`config.mk`:
```
export PLATFORM = asap7
export DESIGN_NAME = i3c_engine_arbiter_flat
export DESIGN_NICKNAME = d
export VERILOG_FILES = /design/src/rtl/i3c_arb_pkg.sv /design/src/rtl/i3c_engine_arbiter_if.sv /design/src/rtl/i3c_arb_watchdog.sv /design/src/rtl/i3c_engine_arbiter.sv /design/src/flat_wrapper.sv
export SDC_FILE = /design/constraint.sdc
export NUM_CORES = 1
export LEC_CHECK = 0
export ABC_AREA = 1
export BUFFER_PORTS_ARGS = -buffer_cell BUFx2_ASAP7_75t_R
export CAP_MARGIN = 15
export CORE_MARGIN = 3
export CORE_UTILIZATION = 64
export CORNER = WC
export DETAILED_ROUTE_END_ITERATION = 12
export PLACE_DENSITY = 0.95
export RECOVER_POWER = 50
export SYNTH_ARGS = -nofsm -noshare
export SYNTH_HDL_FRONTEND = slang
export SYNTH_SLANG_ARGS = --single-unit
```
`constraint.sdc`:
```
# times in ps, capacitances in fF
create_clock -name i_arb_clk -period 610 [get_ports i_arb_clk]
set_input_delay 61 -clock i_arb_clk [delete_from_list [all_inputs] [get_ports i_arb_clk]]
set_output_delay 61 -clock i_arb_clk [all_outputs]
set_load 1 [all_outputs]
```
`src/rtl/i3c_arb_pkg.sv`:
```
// Shared definitions for the engine arbiter: datapath select codes, request bit indices
// and the Gray-coded FSM state encoding.
package i3c_arb_pkg;

  localparam int unsigned NumEng = 5;

  // Select codes are shared with the datapath muxes.
  localparam logic [2:0] SDR_SEL = 3'd0;
  localparam logic [2:0] IBI_SEL = 3'd1;
  localparam logic [2:0] HJ_SEL  = 3'd2;
  localparam logic [2:0] DAA_SEL = 3'd3;
  localparam logic [2:0] SC_SEL  = 3'd4;

  localparam int unsigned SDR_IDX = 0;
  localparam int unsigned IBI_IDX = 1;
  localparam int unsigned HJ_IDX  = 2;
  localparam int unsigned DAA_IDX = 3;
  localparam int unsigned SC_IDX  = 4;

  typedef enum logic [1:0] {
    StIdle    = 2'b00,
    StSetup   = 2'b01,
    StActive  = 2'b11,
    StRelease = 2'b10
  } arb_state_e;

  function automatic logic [NumEng-1:0] sel_to_onehot(logic [2:0] sel);
    return NumEng'(1) << sel;
  endfunction

endpackage

```
`src/rtl/i3c_engine_arbiter_if.sv`:
```
// Engine-side handshake bundle of the arbiter: requests, dones, grant and datapath select.
interface i3c_engine_arbiter_if;

  logic       i_arb_en;
  logic [4:0] i_arb_req;
  logic [4:0] i_arb_done;
  logic [4:0] o_arb_gnt;
  logic [2:0] o_arb_mux_sel;
  logic       o_arb_busy;
  logic       o_arb_abort;
  logic       o_arb_timeout;

  modport master (
    input  i_arb_en,
    input  i_arb_req,
    input  i_arb_done,
    output o_arb_gnt,
    output o_arb_mux_sel,
    output o_arb_busy,
    output o_arb_abort,
    output o_arb_timeout
  );

  modport slave (
    output i_arb_en,
    output i_arb_req,
    output i_arb_done,
    input  o_arb_gnt,
    input  o_arb_mux_sel,
    input  o_arb_busy,
    input  o_arb_abort,
    input  o_arb_timeout
  );

endinterface

```
`src/rtl/i3c_arb_watchdog.sv`:
```
// Clear/enable cycle counter; expire_o flags the last permitted cycle (TO_CYCLES-1).
module i3c_arb_watchdog #(
  parameter int unsigned TO_CYCLES = 20000
) (
  input  logic clk_i,
  input  logic rst_ni,
  input  logic clr_i,
  input  logic en_i,
  output logic expire_o
);

  localparam int unsigned CntW = $clog2(TO_CYCLES);
  localparam logic [CntW-1:0] CntLast = CntW'(TO_CYCLES - 1);

  logic [CntW-1:0] cnt_q, cnt_d;

  assign expire_o = (cnt_q == CntLast);

  always_comb begin
    cnt_d = cnt_q;
    if (clr_i) begin
      cnt_d = '0;
    end else if (en_i && !expire_o) begin
      cnt_d = cnt_q + 1'b1;
    end
  end

  always_ff @(posedge clk_i or negedge rst_ni) begin
    if (!rst_ni) begin
      cnt_q <= '0;
    end else begin
      cnt_q <= cnt_d;
    end
  end

endmodule

```
`src/rtl/i3c_engine_arbiter.sv`:
```
// Fixed-priority arbiter scheduling the protocol engines onto the shared datapath, with an
// SDR anti-starvation age counter and a per-grant watchdog.
module i3c_engine_arbiter
  import i3c_arb_pkg::*;
#(
  parameter int unsigned TO_CYCLES = 20000,
  parameter int unsigned AGE_MAX   = 4
) (
  input logic                  i_arb_clk,
  input logic                  i_arb_rst_n,
  i3c_engine_arbiter_if.master bus
);

  localparam int unsigned AgeW = $clog2(AGE_MAX + 1);
  localparam logic [AgeW-1:0] AgeSat = AgeW'(AGE_MAX);

  arb_state_e        state_q;
  logic [2:0]        sel_q;
  logic [NumEng-1:0] gnt_q;
  logic [AgeW-1:0]   age_q;
  logic              sdr_pend_q;

  logic [2:0] winner;
  logic       req_sel, done_sel;
  logic       wd_expire;
  logic       abort;

  always_comb begin
    winner = SDR_SEL;
    if (bus.i_arb_req[SDR_IDX] && (age_q == AgeSat)) begin
      winner = SDR_SEL;
    end else if (bus.i_arb_req[IBI_IDX]) begin
      winner = IBI_SEL;
    end else if (bus.i_arb_req[HJ_IDX]) begin
      winner = HJ_SEL;
    end else if (bus.i_arb_req[DAA_IDX]) begin
      winner = DAA_SEL;
    end else if (bus.i_arb_req[SC_IDX]) begin
      winner = SC_SEL;
    end
  end

  assign req_sel  = bus.i_arb_req[sel_q];
  assign done_sel = bus.i_arb_done[sel_q];
  // Must see done in the expiry cycle itself, so abort cannot be registered ahead of time.
  assign abort    = (state_q == StActive) && wd_expire && !done_sel;

  i3c_arb_watchdog #(
    .TO_CYCLES(TO_CYCLES)
  ) u_watchdog (
    .clk_i   (i_arb_clk),
    .rst_ni  (i_arb_rst_n),
    .clr_i   (state_q == StSetup),
    .en_i    (state_q == StActive),
    .expire_o(wd_expire)
  );

  always_ff @(posedge i_arb_clk or negedge i_arb_rst_n) begin
    if (!i_arb_rst_n) begin
      state_q    <= StIdle;
      sel_q      <= SDR_SEL;
      gnt_q      <= '0;
      age_q      <= '0;
      sdr_pend_q <= 1'b0;
    end else begin
      unique case (state_q)
        StIdle: begin
          if (bus.i_arb_en && (bus.i_arb_req != '0)) begin
            sel_q      <= winner;
            sdr_pend_q <= bus.i_arb_req[SDR_IDX];
            state_q    <= StSetup;
          end
        end
        StSetup: begin
          // Age only moves when the arbitration turns into a real grant.
          if (req_sel) begin
            gnt_q   <= sel_to_onehot(sel_q);
            state_q <= StActive;
            if (sel_q == SDR_SEL || !sdr_pend_q) begin
              age_q <= '0;
            end else if (age_q != AgeSat) begin
              age_q <= age_q + 1'b1;
            end
          end else begin
            state_q <= StIdle;
          end
        end
        StActive: begin
          if (done_sel || wd_expire) begin
            gnt_q   <= '0;
            state_q <= StRelease;
          end
        end
        StRelease: begin
          state_q <= StIdle;
        end
        default: begin
          gnt_q   <= '0;
          state_q <= StIdle;
        end
      endcase
    end
  end

  assign bus.o_arb_gnt     = gnt_q;
  assign bus.o_arb_mux_sel = sel_q;
  assign bus.o_arb_busy    = (state_q != StIdle);
  assign bus.o_arb_abort   = abort;
  assign bus.o_arb_timeout = abort;

endmodule

```
`src/flat_wrapper.sv`:
```
// flat-port wrapper written by rule: the top's interface ports become plain ports
module i3c_engine_arbiter_flat import i3c_arb_pkg::*;
#(
  parameter int unsigned TO_CYCLES = 20000,
  parameter int unsigned AGE_MAX   = 4
)
  (i_arb_clk, i_arb_rst_n, bus_i_arb_en, bus_i_arb_req, bus_i_arb_done, bus_o_arb_gnt, bus_o_arb_mux_sel, bus_o_arb_busy, bus_o_arb_abort, bus_o_arb_timeout);
  i3c_engine_arbiter_if bus_i ();
  input logic i_arb_clk;
  input logic i_arb_rst_n;
  input wire logic [$bits(bus_i.i_arb_en)-1:0] bus_i_arb_en;
  input wire logic [$bits(bus_i.i_arb_req)-1:0] bus_i_arb_req;
  input wire logic [$bits(bus_i.i_arb_done)-1:0] bus_i_arb_done;
  output wire logic [$bits(bus_i.o_arb_gnt)-1:0] bus_o_arb_gnt;
  output wire logic [$bits(bus_i.o_arb_mux_sel)-1:0] bus_o_arb_mux_sel;
  output wire logic [$bits(bus_i.o_arb_busy)-1:0] bus_o_arb_busy;
  output wire logic [$bits(bus_i.o_arb_abort)-1:0] bus_o_arb_abort;
  output wire logic [$bits(bus_i.o_arb_timeout)-1:0] bus_o_arb_timeout;
  assign bus_i.i_arb_en = bus_i_arb_en;
  assign bus_i.i_arb_req = bus_i_arb_req;
  assign bus_i.i_arb_done = bus_i_arb_done;
  assign bus_o_arb_gnt = bus_i.o_arb_gnt;
  assign bus_o_arb_mux_sel = bus_i.o_arb_mux_sel;
  assign bus_o_arb_busy = bus_i.o_arb_busy;
  assign bus_o_arb_abort = bus_i.o_arb_abort;
  assign bus_o_arb_timeout = bus_i.o_arb_timeout;
  i3c_engine_arbiter #(.TO_CYCLES(TO_CYCLES), .AGE_MAX(AGE_MAX)) u_core (.i_arb_clk(i_arb_clk), .i_arb_rst_n(i_arb_rst_n), .bus(bus_i));
endmodule
```
==> results.sh <==
export IMPL_powerDensity_nw_per_um2=5760
export IMPL_worstSetupEndpointType="output port"
export IMPL_finalSetupViolCount=0
export IMPL_worst_slew_margin_rel_pct=39.6
export IMPL_finalMaxSlewViolations=0
export IMPL_maxCapViolations=0
export IMPL_share_seq_of_total_power_pct=29.2
export IMPL_post_cts_hold_buffer_count=0
export IMPL_cts_repair_resized=0
export IMPL_postSynth_topFlopCell="DFFASRHQNx1_ASAP7_75t_R"
export IMPL_transition_time_of_the_tightest_slew_check_pin_ps=193
export IMPL_criticalPathCategory="flip-flop to output port"
export IMPL_gp_routability_congestion=0.541
export IMPL_layout_worst_path_cycle_share_pct=88.6
export IMPL_num_vias=2272
export IMPL_switching_power_mw=0.0998
export IMPL_nets=318
export IMPL_cp_data_required_time_ps=549
export IMPL_clock_pin_slew_reported_for_the_worst_setup_and_hold_paths_after_clock_tree_synthesis_ps=47
export IMPL_dpl_hpwl_um=490
export IMPL_port_buffers=23
export IMPL_p_sw_share_pct=47.2
export IMPL_hold_viol_final=0
export IMPL_cts_repair_timing_setup_buffer_count=0
export IMPL_critical_path_max_fanout=7
export IMPL_total_power_mw=0.211
export IMPL_clk_latency_ps=76
export IMPL_route_antenna_remaining_nets=0
export IMPL_finalClockSkew_ps=8.79
export IMPL_netlist_instances=254
export IMPL_clock_sinks=29
export IMPL_power_clock_fraction_pct=17.0
export IMPL_power_frac_comb_pct=53.9
export IMPL_violation_count_after_the_first_detailed_route_iteration=27
export IMPL_boundaryPins=24
export IMPL_synth_seq_cells=29
export IMPL_static_leakage_power_nw=364
export IMPL_area_growth_syn_to_layout_pct=13.7
export IMPL_first_global_vias=2147
export IMPL_grt_setup_unrepaired="no"
export IMPL_std_cell_rows=25
export IMPL_critPathLaunchType="flip-flop"
export IMPL_post_route_cells_drive_above_1_share_pct=25.5
export IMPL_final_setup_tns_ps=0
export IMPL_max_vdd_ir_drop_uv=1760
export IMPL_global_route_total_overflow=0
export IMPL_netlist_area_um2=32.3
export IMPL_arrival_ps=480
export IMPL_most_common_layout_cells="INVx1_ASAP7_75t_R (32), NAND2x1_ASAP7_75t_R (31), BUFx2_ASAP7_75t_R (29), DFFASRHQNx1_ASAP7_75t_R (29), TIEHIx1_ASAP7_75t_R (29)"
export IMPL_async_flop_share_pct=100
export IMPL_groute_usage_overall_pct=4.51
export IMPL_syn_avg_cell_area_um2=0.127
export IMPL_cts_tree="done"
export IMPL_synth_yosys_seq_area_share_pct=34.1
export IMPL_cts_max_path_buffers=2
export IMPL_route_detailed_wl_per_inst_um=1.70
export IMPL_clk_root_buffer_cell="BUFx2_ASAP7_75t_R"
export IMPL_mostFrequentLayoutCell="INVx1_ASAP7_75t_R"
export IMPL_die_width_um=13.1
export IMPL_final_period_minus_worst_setup_slack_ps=541
export IMPL_drt_drc_violations_left=0
export IMPL_start_util_pct=67.6
export IMPL_die_area_um2=172
export IMPL_hp_class="primary input to async pin"
export IMPL_insertedDiodeCount=0
export IMPL_cts_buffers=5
export IMPL_grt_start_max_net_pins=30
export IMPL_run_status="completed"
export IMPL_yosysUniqueCellTypes=30
export IMPL_drt_first_pass_iters=3
export IMPL_htreeDepth=2
export IMPL_first_pass_grt_wire_length_um=996
export IMPL_routed_via_density=6.38
export IMPL_drt_wl_total_um=604
export IMPL_dieHeight_um=13.1
export IMPL_ys_warn_count=1
export IMPL_floorplan_core_area_um2=47.7
export IMPL_fmax_mhz=1850
export IMPL_p_int_mw=0.111
## through the flow
| stage | setup WS, ps | hold WS, ps | utilization (%) | instance area (um2) | instances |
|---|---|---|---|---|---|
| CTS | 69.4 | 12.3 | 76.9 | 36.7 | 356 |
| global placement | 145 | 83.8 | 74.9 | 35.8 | 348 |
| detailed placement | 133 | 88.8 | 74.9 | 35.8 | 348 |
| global route | 51.5 | 12.8 | 76.9 | 36.7 | 356 |
| floorplan | 213 | 32.8 | - | 33.5 | 282 |
| finish | 69.3 | 9.60 | 76.9 | 36.7 | 356 |
## path summary, 6_finish.rpt
kind                                                    startpoint  slack [ps]                                endpoint  cells after the start
setup / recovery           u_core.bus.o_arb_mux_sel[0]$_DFFE_PN0P_          69                         bus_o_arb_abort                      7
hold / removal                                         i_arb_rst_n          10  u_core.u_watchdog.cnt_q[4]$_DFFE_PN0P_                      1
setup reg to reg                     u_core.state_q[0]$_DFFE_PN0P_         125     u_core.bus.o_arb_gnt[1]$_DFFE_PN0P_                      6
hold reg to reg             u_core.u_watchdog.cnt_q[9]$_DFFE_PN0P_          88  u_core.u_watchdog.cnt_q[9]$_DFFE_PN0P_                      1
max in group asynchronous                              i_arb_rst_n         547             u_core.age_q[0]$_DFFE_PN0P_                      1
min in group i_arb_clk                            bus_i_arb_req[0]          22           u_core.sdr_pend_q$_DFFE_PN0P_                      2
## final cells by class
type	instances	area [um2]
repair buffers	24	1.75
tie cells	29	1.27
fillers	248	11.1
clock buffers	8	0.919
inverters	39	1.88
flip-flops and latches	29	11.0
multi-input cells	177	18.4
well taps	50	1.46
## kinds of logic after synthesis
family	count (synthesis)	synth area share [%]
AO/OA/AOI/OAI	59	19.7
flip-flops	29	34.1
AND/OR/NAND/NOR	117	36.9
buffers and inverters	47	8.68
XOR/XNOR	1	0.497
other	1	0.136
## critical path: stages (launching register included)
cell and delay, ps:
DFFASRHQNx1_ASAP7_75t_R 138, BUFx2_ASAP7_75t_R 64, AND2x2_ASAP7_75t_R 42, OAI21x1_ASAP7_75t_R 21
NAND2x1_ASAP7_75t_R 20, AOI21x1_ASAP7_75t_R 26, AND4x1_ASAP7_75t_R 59, BUFx2_ASAP7_75t_R 35
## per-layer routing
layer / routed length [um] / GRT usage [%] / part of all wire [%]
M2: 205 / 9.15 / 34
M3: 308 / 9.40 / 51
M4: 51 / 1.13 / 8.4
M5: 38 / 2.13 / 6.3
M6: 0 / 0 / 0
M7: 0 / 0 / 0
## Yosys cell counts, types with 3 or more instances
library cell,n,share of area [%]
AOI21x1_ASAP7_75t_R,16,5.8
AO21x1_ASAP7_75t_R,15,4.1
NOR2x1_ASAP7_75t_R,23,6.2
BUFx4f_ASAP7_75t_R,3,1.1
NOR2x2_ASAP7_75t_R,7,3.2
OAI21x1_ASAP7_75t_R,20,7.2
DFFASRHQNx1_ASAP7_75t_R,29,34
INVx1_ASAP7_75t_R,32,4.3
AND3x1_ASAP7_75t_R,11,3.0
OA21x2_ASAP7_75t_R,7,2.2
OR3x1_ASAP7_75t_R,6,1.6
INVx3_ASAP7_75t_R,3,0.68
AND4x1_ASAP7_75t_R,7,2.2
NAND2x1_ASAP7_75t_R,31,8.4
NAND3x1_ASAP7_75t_R,8,4.0
INVx2_ASAP7_75t_R,3,0.54
NAND2x2_ASAP7_75t_R,4,1.8
AND2x2_ASAP7_75t_R,14,3.8
## sequential cells by signal, indices dropped and copies added, names as in the netlist
name,count
u_core.state_q,2
u_core.bus.o_arb_mux_sel,3
u_core.age_q,3
u_core.bus.o_arb_gnt,5
u_core.u_watchdog.cnt_q,15
u_core.sdr_pend_q,1
## power groups by stage
stage          logic, mW  clock network [mW]  registers, mW
2_1_floorplan      0.105                   0         0.0560
3_3_place_gp       0.112                   0         0.0617
3_5_place_dp       0.114                   0         0.0623
4_1_cts            0.114              0.0360         0.0614
5_1_grt            0.120              0.0372         0.0623
6_report           0.114              0.0358         0.0616
(Power assumes the default switching activity.)
